### src/rtl/mem_ctrl.sv
// Byte-wide memory controller arbitrating ICache word fetches and load/store-buffer transfers.
// Optional build macro MEMCTRL_IO_STALL_EN holds stores to the IO region while io_buffer_full is high.
module mem_ctrl (
  input  logic        clk,
  input  logic        rst,
  input  logic        rdy,
  input  logic        ic_enable,
  input  logic [31:0] ic_addr,
  output logic [31:0] ic_data,
  output logic        ic_done,
  input  logic        jump_wrong,
  input  logic        ls_enable,
  input  logic        ls_wr,
  input  logic [31:0] ls_addr,
  input  logic [1:0]  ls_len,
  input  logic [31:0] ls_wdata,
  output logic [31:0] ls_rdata,
  output logic        ls_done,
`ifdef MEMCTRL_IO_STALL_EN
  input  logic        io_buffer_full,
`endif
  input  logic [7:0]  mem_din,
  output logic [7:0]  mem_dout,
  output logic [31:0] mem_a,
  output logic        mem_wr
);

  typedef enum logic [1:0] {IDLE, IFETCH, LOAD, STORE} state_t;

  state_t      state_q, state_d;
  logic [2:0]  cnt_q, cnt_d;
  logic [2:0]  n_q, n_d;
  logic [31:0] addr_q, addr_d;
  logic [31:0] wdata_q, wdata_d;
  logic [31:0] buf_q, buf_d;
  logic        rdy_q;
  logic [7:0]  din_q;
  logic [31:0] ic_data_d, ls_rdata_d, mem_a_d;
  logic [7:0]  mem_dout_d, rx_byte;
  logic        ic_done_d, ls_done_d, mem_wr_d, io_block;
  logic [2:0]  j;
  logic [1:0]  rx_idx;

  function automatic logic [2:0] len_bytes(input logic [1:0] len);
    case (len)
      2'b00:   len_bytes = 3'd1;
      2'b01:   len_bytes = 3'd2;
      default: len_bytes = 3'd4;
    endcase
  endfunction

  function automatic logic [7:0] byte_sel(input logic [31:0] w, input logic [1:0] idx);
    byte_sel = w[{idx, 3'b000} +: 8];
  endfunction

  function automatic logic [31:0] put_byte(input logic [31:0] w, input logic [1:0] idx,
                                           input logic [7:0] b);
    put_byte = w;
    put_byte[{idx, 3'b000} +: 8] = b;
  endfunction

`ifdef MEMCTRL_IO_STALL_EN
  assign io_block = ls_wr && (ls_addr[17:16] == 2'b11) && io_buffer_full;
`else
  assign io_block = 1'b0;
`endif

  // After a stall the RAM output has already moved on; din_q keeps the byte that was in flight.
  assign rx_byte = rdy_q ? mem_din : din_q;
  assign j       = cnt_q + 3'd1;
  assign rx_idx  = cnt_q[1:0] - 2'd1;

  always_comb begin
    state_d    = state_q;
    cnt_d      = cnt_q;
    n_d        = n_q;
    addr_d     = addr_q;
    wdata_d    = wdata_q;
    buf_d      = buf_q;
    ic_data_d  = ic_data;
    ls_rdata_d = ls_rdata;
    ic_done_d  = 1'b0;
    ls_done_d  = 1'b0;
    mem_a_d    = mem_a;
    mem_dout_d = mem_dout;
    mem_wr_d   = 1'b0;
    if (rdy) begin
      case (state_q)
        IDLE: begin
          if (!ic_done && !ls_done) begin
            if (ls_enable && !io_block) begin
              state_d = ls_wr ? STORE : LOAD;
              cnt_d   = '0;
              n_d     = len_bytes(ls_len);
              addr_d  = ls_addr;
              wdata_d = ls_wdata;
              buf_d   = '0;
              mem_a_d = ls_addr;
              if (ls_wr) begin
                mem_wr_d   = 1'b1;
                mem_dout_d = ls_wdata[7:0];
              end
            end else if (ic_enable && !jump_wrong) begin
              state_d = IFETCH;
              cnt_d   = '0;
              n_d     = 3'd4;
              addr_d  = ic_addr;
              buf_d   = '0;
              mem_a_d = ic_addr;
            end
          end
        end
        IFETCH, LOAD: begin
          if (state_q == IFETCH && jump_wrong) begin
            state_d = IDLE;
            cnt_d   = '0;
            mem_a_d = '0;
          end else begin
            cnt_d = j;
            if (j < n_q) mem_a_d = addr_q + {29'd0, j};
            if (j >= 3'd2) buf_d = put_byte(buf_q, rx_idx, rx_byte);
            if (j == n_q + 3'd1) begin
              state_d = IDLE;
              cnt_d   = '0;
              mem_a_d = '0;
              if (state_q == IFETCH) begin
                ic_data_d = buf_d;
                ic_done_d = 1'b1;
              end else begin
                ls_rdata_d = buf_d;
                ls_done_d  = 1'b1;
              end
            end
          end
        end
        STORE: begin
          cnt_d = j;
          if (j < n_q) begin
            mem_a_d    = addr_q + {29'd0, j};
            mem_wr_d   = 1'b1;
            mem_dout_d = byte_sel(wdata_q, j[1:0]);
          end else begin
            state_d    = IDLE;
            cnt_d      = '0;
            mem_a_d    = '0;
            mem_dout_d = '0;
            ls_done_d  = 1'b1;
          end
        end
        default: state_d = IDLE;
      endcase
    end
  end

  always_ff @(posedge clk or negedge rst) begin
    if (!rst) begin
      state_q  <= IDLE;
      cnt_q    <= '0;
      rdy_q    <= 1'b0;
      ic_data  <= '0;
      ic_done  <= 1'b0;
      ls_rdata <= '0;
      ls_done  <= 1'b0;
      mem_a    <= '0;
      mem_dout <= '0;
      mem_wr   <= 1'b0;
    end else begin
      state_q  <= state_d;
      cnt_q    <= cnt_d;
      rdy_q    <= rdy;
      ic_data  <= ic_data_d;
      ic_done  <= ic_done_d;
      ls_rdata <= ls_rdata_d;
      ls_done  <= ls_done_d;
      mem_a    <= mem_a_d;
      mem_dout <= mem_dout_d;
      mem_wr   <= mem_wr_d;
    end
  end

  always_ff @(posedge clk) begin
    n_q     <= n_d;
    addr_q  <= addr_d;
    wdata_q <= wdata_d;
    buf_q   <= buf_d;
    if (rdy_q) din_q <= mem_din;
  end

endmodule
### config.mk
export PLATFORM = asap7
export DESIGN_NAME = mem_ctrl
export DESIGN_NICKNAME = d
export VERILOG_FILES = /design/src/rtl/mem_ctrl.sv
export SDC_FILE = /design/constraint.sdc
export NUM_CORES = 1
export LEC_CHECK = 0
export BUFFER_PORTS_ARGS = -buffer_cell BUFx2_ASAP7_75t_R
export CORE_AREA = 0.5 0.5 18.1 18.3
export CORNER = TC
export DETAILED_ROUTE_END_ITERATION = 6
export DIE_AREA = 0 0 18.6 18.8
export PLACE_DENSITY = 0.78
export RECOVER_POWER = 100
export SYNTH_ARGS = -nofsm -noshare
export SYNTH_HDL_FRONTEND = slang
export SYNTH_SLANG_ARGS = --single-unit
### constraint.sdc
# times in ps, capacitances in fF
create_clock -name clk -period 620 [get_ports clk]
set_input_delay 62 -clock clk [delete_from_list [all_inputs] [get_ports clk]]
set_output_delay 62 -clock clk [all_outputs]
set_load 1 [all_outputs]
==> results of run 1 <==
-- routing by layer --
metal | share of wire | vias to the layer above | GRT usage
M1 | - | 4740 | -
M2 | 0.37 | 6563 | 0.294
M3 | 0.49 | 867 | 0.254
M4 | 0.11 | 175 | 0.0241
M5 | 0.039 | 0 | 0.0258
M6 | 0 | 0 | 0
M7 | 0 | - | 0
-- flip-flops by register name, indices dropped and copies added (netlist names) --
signal and cells:
n_q 3, ls_rdata 32, mem_a 32, addr_q 32
ic_done 1, din_q 8, rdy_q 1, cnt_q 3
ic_data 32, wdata_q 32, mem_wr 1, state_q 2
mem_dout 8, buf_q 32, ls_done 1
-- cell families after synthesis --
kind of cell               after synthesis  share of synthesized area
other                                    1                   0.000262
AOI/OAI and AO/OA                      384                      0.252
and+or+nand+nor                        370                      0.199
DFF                                    220                      0.443
xor gates and xnor gates                28                     0.0269
adders and majority gates                1                    0.00122
buffers and inverters                  235                     0.0773
-- critical path: cells and delay by family, from the launching register on --
kind            cells  cell delay [ps]
compound gates      1               19
buf+inv             1              124
flops               1               85
simple gates        4              274
-- final cells by class --
type,instances,share of cell area
flip-flops and latches,220,0.375
tie cells,113,0.0251
repair buffers,294,0.109
well taps,130,0.0192
multi-input cells,783,0.406
inverters,150,0.0333
clock buffers,47,0.0327
-- power groups by stage --
stage               Sequential, uW  Combinational, uW  Clock, uW
finish                         823                956        332
global route                   833               1000        348
CTS                            822                957        334
detailed placement             833                947          0
global placement               832                937          0
floorplan                      805                787          0
-- stage by stage --
stage | power (uW) | setup WS (ps) | area (um2)
global placement | 1770 | 146 | 187
detailed placement | 1780 | 139 | 187
floorplan | 1590 | 80.3 | 172
CTS | 2110 | 136 | 198
global route | 2180 | 64.7 | 197
finish | 2110 | 82.4 | 197
-- cells in the final DEF (no fill, tap or decap), types with 8 or more instances in the layout --
cell type,instances
BUFx2,303
INVx1,149
AO21x1,124
OA21x2,124
DFFASRHQNx1,113
TIEHIx1,113
AND2x2,112
DFFHQNx1,107
NAND2x1,80
OR3x1,65
NOR2x1,40
OAI22x1,32
BUFx8,27
OR2x2,22
OA22x2,21
OAI21x1,19
OR4x1,19
AND3x1,18
OA211x2,18
AOI21x1,17
AO221x1,16
XOR2x2,16
XNOR2x2,12
AOI221x1,8
-- worst paths after layout --
kind                                    startpoint                 endpoint  slack [ps]
max                         state_q[0]$_DFFE_PN0P_     addr_q[10]$_DFFE_PP_          82
min                                     mem_din[0]  buf_q[16]$_SDFFCE_PN0P_           5
max reg2reg                 state_q[0]$_DFFE_PN0P_     addr_q[10]$_DFFE_PP_          82
min reg2reg                buf_q[25]$_SDFFCE_PN0P_  buf_q[25]$_SDFFCE_PN0P_          55
max in group asynchronous                      rst  ls_rdata[2]$_DFFE_PN0P_         382
min in group asynchronous                      rst    mem_a[26]$_DFFE_PN0P_          29
-- what timing repair did --
| action | in CTS | in global routing |
|---|---|---|
| hold buffers | 61 | 1 |
| endpoints found under the hold margin | 70 | 1 |
| setup buffers | 0 | 0 |
==> impl_metrics.tcl, run 1 <==
set metrics [dict create \
    critPathMaxStageDelay_ps 124 \
    layout.nets 1702 \
    cts_buffers 26 \
    async_flop_share 0.514 \
    diodes 0 \
    cts_max_level 1 \
    num_vias 12300 \
    ir_worst_vdd_v 0.00334 \
    post-route-util 0.641 \
    grt_pass1_vias 11400 \
    numPortBuffers 219 \
    clockBufferDepth 3 \
    route.antenna.remaining_nets 0 \
    num_rows 65 \
    switchingPower_uw 730 \
    min_path_type "in -> reg" \
    tritoncts "done" \
    cts_root_buf "BUFx4" \
    drc 0 \
    cts_sinks 220 \
    synth_cells 1239 \
    pin_count 220 \
    path_clk_slew_ps 17 \
    ys_warn_count 1 \
    drive_gt1_frac 0.416 \
    relSlewSlack 0.133 \
    instances_no_fill 1737 \
    netlist_area_um2 167 \
    initial_core_util 0.542 \
    wl_m4_um 377 \
    power_leakage_uw 0.154 \
    max-cap-violations 0 \
    regArea_um2 74.0 \
    fin_skew_ps 7.64 \
    cp.arrival_ps 617 \
    ys_seq_elements 220 \
    drt-initial-drc-count 231 \
    overflow 0 \
    end_kind "register" \
    worst_pin_slew_ps 277 \
    synth_top_area_cell "DFFASRHQNx1" \
    dieHeight_um 18.8 \
    min_period_over_period 0.867 \
    hpwl_um 2510 \
    drtPass1Iterations 4 \
    hold_violations 0 \
    viasPerCell 7.11 \
    power_density_nw_per_um2 10700 \
    ys_top_cells_by_area "DFFASRHQNx1, DFFHQNx1, OA21x2" \
    grt_max_degree 64 \
    grt_usage 0.122 \
    finalCriticalPeriod_ps 538 \
    yosysMostFrequentCell "INVx1" \
    ff2ff_path_depth 6 \
    drt-wirelength-per-cell_um 2.05 \
    pwr-share-clk 0.157 \
    drt_wl_total_um 3570 \
    synthFlopType "DFFASRHQNx1" \
    syn_to_final_growth_pct 18.1 \
    outcome "completed" \
    crit_type "reg -> reg" \
    die_w_um 18.6 \
    final.setup.tns_ps 0 \
    cp_cell_sequence "AND2x2 -> AND3x1 -> NAND2x1 -> BUFx2 -> NOR2x1 -> AOI21x1" \
    dp.cells 1628 \
    cts_resized 0 \
    fp.dieArea_um2 350 \
    core_area_um2 308 \
    worst_setup_path_start_kind "register" \
    setup_viol 0 \
    swShare 0.346 \
    multi_input_area_um2 80.0 \
    synth_cell_type_count 34 \
    ys_seq_area_frac 0.443 \
    crit_fanout 51 \
    rsz0062_at_grt "no" \
    synth_top_area_share 0.257 \
    hold_slack_ps 5.31 \
    max_freq_mhz 1860 \
    slowest_stage "BUFx2" \
    maxSlewViolCount 0 \
    combinationalPowerShare 0.453 \
    grt_pass1_wl_um 5570 \
    synth_commonest_cells "INVx1, AO21x1, OA21x2" \
    wl_m2_um 1310 \
    fillers 1687 \
    power.internal_uw 1380 \
    insertion_delay_ps 98 \
    place_congestion 0.562 \
    m3_length_um 1740 \
    required_ps 699 \
    min_path_cells 3 \
    syn_avg_cell_area_um2 0.135 \
    seq_power_share 0.390 \
]
No activity file was read; power rests on OpenSTA's default activity.
==> run 2, diff against run 1 <==
--- a/config.mk
+++ b/config.mk
@@ -7,8 +7,8 @@
 export LEC_CHECK = 0
 export BUFFER_PORTS_ARGS = -buffer_cell BUFx2_ASAP7_75t_R
-export CORE_AREA = 0.5 0.5 18.1 18.3
+export CORE_AREA = 0.5 0.5 20.1 16.4
 export CORNER = TC
 export DETAILED_ROUTE_END_ITERATION = 6
-export DIE_AREA = 0 0 18.6 18.8
+export DIE_AREA = 0 0 20.6 16.9
 export PLACE_DENSITY = 0.78
 export RECOVER_POWER = 100
==> constraint.sdc (replaced) <==
# times in ps, capacitances in fF
create_clock -name clk -period 620 [get_ports clk]
set_input_delay 62 -clock clk [delete_from_list [all_inputs] [get_ports clk]]
set_output_delay 62 -clock clk [all_outputs]
set_load 2 [all_outputs]
==> run 2 against run 1 <==
  * The flow now finishes with violations (max-slew violations)
  * Count of clock-buffer cells in the layout grew 1
  * Worst hold slack improved by 0.23 ps
  * Combinational power rose by 4.3%
  * Clock power is 5% higher
  * First-iteration DRC count is 12% higher
  * Flip-flop and latch count stayed put
  * Largest cell class unchanged
  * Largest power group unchanged
==> impl_metrics.tcl, run 2 (synthesis gave the netlist of run 1 again) <==
set metrics [dict create \
    outcome "finished with violations" \
    violations "max-slew violations" \
    fin_skew_ps 7.69 \
    r2r_end "mem_a[28]$_DFFE_PN0P_" \
    layout.nets 1705 \
    drc 0 \
    fp.dieArea_um2 348 \
    switchingPower_uw 773 \
    min_path_cells 3 \
    cts_max_level 1 \
    ir_worst_vdd_v 0.00319 \
    end_kind "register" \
    viasPerCell 7.34 \
    layout_commonest_cell "BUFx2" \
    grt_use_m2 0.318 \
    grt_max_degree 64 \
    drt_wl_total_um 3660 \
    power_density_nw_per_um2 11000 \
    grt_pass1_wl_um 5790 \
    power.internal_uw 1390 \
    num_vias 12700 \
    relSlewSlack -0.0315 \
    ff2ff_path_depth 7 \
    num_rows 58 \
    cp_cell_sequence "BUFx2 -> INVx1 -> OA211x2 -> OA21x2 -> BUFx2 -> OA21x2 -> AO221x1" \
    min_period_over_period 0.858 \
    required_ps 710 \
    numPortBuffers 219 \
    crit_type "reg -> reg" \
    seq_power_share 0.379 \
    final.setup.tns_ps 0 \
    grt_use_m3 0.245 \
    cts_sinks 220 \
    cp.arrival_ps 622 \
    crit_family "buffers and inverters" \
    maxSlewViolCount 27 \
    mostFrequentLayoutCells "BUFx2, INVx1, AO21x1, OA21x2" \
    cp_num_buf_inv 3 \
    pwr-share-clk 0.161 \
    drt-initial-drc-count 258 \
    rsz0062_at_grt "no" \
    diodes 0 \
    grt_usage 0.126 \
    cts_resized 0 \
    clockBufferDepth 3 \
    cts_buffers 26 \
    drt-wirelength-per-cell_um 2.12 \
    cts_root_buf "BUFx4" \
    hold_violations 0 \
    power_leakage_uw 0.155 \
    use_m4 0.0285 \
    top_usage_layer "M2" \
    insertion_delay_ps 99 \
    post-route-util 0.645 \
    hold_start "mem_din[3]" \
    fillers 1611 \
    min_path_type "in -> reg" \
    combinationalPowerShare 0.460 \
    timing.rr.start "cnt_q[1]$_DFFE_PN0P_" \
    max_freq_mhz 1880 \
    setup_viol 0 \
    route.antenna.remaining_nets 0 \
    worst_pin_slew_ps 330 \
    dieHeight_um 16.9 \
    worstHoldEndpoint "buf_q[3]$_SDFFCE_PN0P_" \
    core_area_um2 306 \
    initial_core_util 0.545 \
    swShare 0.356 \
    worst_setup_path_start_kind "register" \
    place_congestion 0.571 \
    overflow 0 \
    finalCriticalPeriod_ps 532 \
    syn_to_final_growth_pct 18.3 \
    die_w_um 20.6 \
    pin_count 220 \
    drive_gt1_frac 0.417 \
    path_clk_slew_ps 16 \
    critPathMaxStageDelay_ps 96 \
    drtPass1Iterations 4 \
    ff2ff_setup_slack_ps 88 \
    tritoncts "done" \
    max-cap-violations 0 \
    slowest_stage "DFFASRHQNx1" \
    hpwl_um 2590 \
    crit_fanout 32 \
    grt_pass1_vias 11800 \
]
## run 2: cell types whose count changed in the layout (fill, tap and decap cells not counted)
cell	before	now
BUFx10	0	2
BUFx4f	3	7
BUFx4	5	4
BUFx3	3	4
BUFx2	303	302
BUFx8	27	26
## run 2: through the flow
step                      cell area [um2]  hold WS [ps]  cells  setup WS (ps)  total power [uW]
after floorplan                       172          40.8   1351           80.3              1630
after global placement                186          54.6   1616            149              1810
after detailed placement              186          54.5   1616            141              1820
after CTS                             197         0.474   1721            138              2170
after global routing                  197         0.373   1727           73.0              2240
final                                 197          5.54   1727           88.0              2170
## run 2: power by group through the flow
stage	registers (uW)	logic (uW)	clock network, uW
2_1_floorplan	805	822	0
3_3_place_gp	831	975	0
3_5_place_dp	833	987	0
4_1_cts	821	996	350
5_1_grt	832	1040	366
6_report	822	997	349
## run 2: what timing repair did
item	CTS	global route
setup buffers	0	0
hold buffers	57	6
endpoints found under the hold margin	95	6
## run 2: worst max-delay path by stage
stage                                    start                     to  slack, ps  cells after the start
after detailed placement  cnt_q[1]$_DFFE_PN0P_  mem_a[19]$_DFFE_PN0P_        141                     10
after CTS                 cnt_q[1]$_DFFE_PN0P_  mem_a[19]$_DFFE_PN0P_        138                     10
final                     cnt_q[1]$_DFFE_PN0P_  mem_a[28]$_DFFE_PN0P_         88                      7
after floorplan           cnt_q[1]$_DFFE_PN0P_  mem_a[19]$_DFFE_PN0P_         80                     13
after global placement    cnt_q[1]$_DFFE_PN0P_  mem_a[19]$_DFFE_PN0P_        149                     10
after global routing      cnt_q[1]$_DFFE_PN0P_  mem_a[12]$_DFFE_PN0P_         73                      7
## run 2: per-layer routing
| layer | vias up | routed length [um] |
|---|---|---|
| M7 | - | 0 |
| M6 | 0 | 0 |
| M5 | 0 | 129 |
| M4 | 180 | 413 |
| M3 | 916 | 1670 |
| M2 | 6834 | 1440 |
| M1 | 4747 | - |
## run 2: cell type report
cell class | instances | area [um2] | area share
clock buffer | 48 | 6.84 | 0.0346
inverter | 150 | 6.58 | 0.0333
multi-input combinational | 783 | 80.0 | 0.405
sequential | 220 | 74.0 | 0.375
tap | 116 | 3.38 | 0.0171
tie | 113 | 4.94 | 0.0250
timing repair buffer | 297 | 21.7 | 0.110
## run 2: worst reg2reg max path, stage by stage (launching register included)
cell and delay (ps):
DFFASRHQNx1 96, BUFx2 79, INVx1 93, OA211x2 80, OA21x2 30, BUFx2 58, OA21x2 56, AO221x1 31
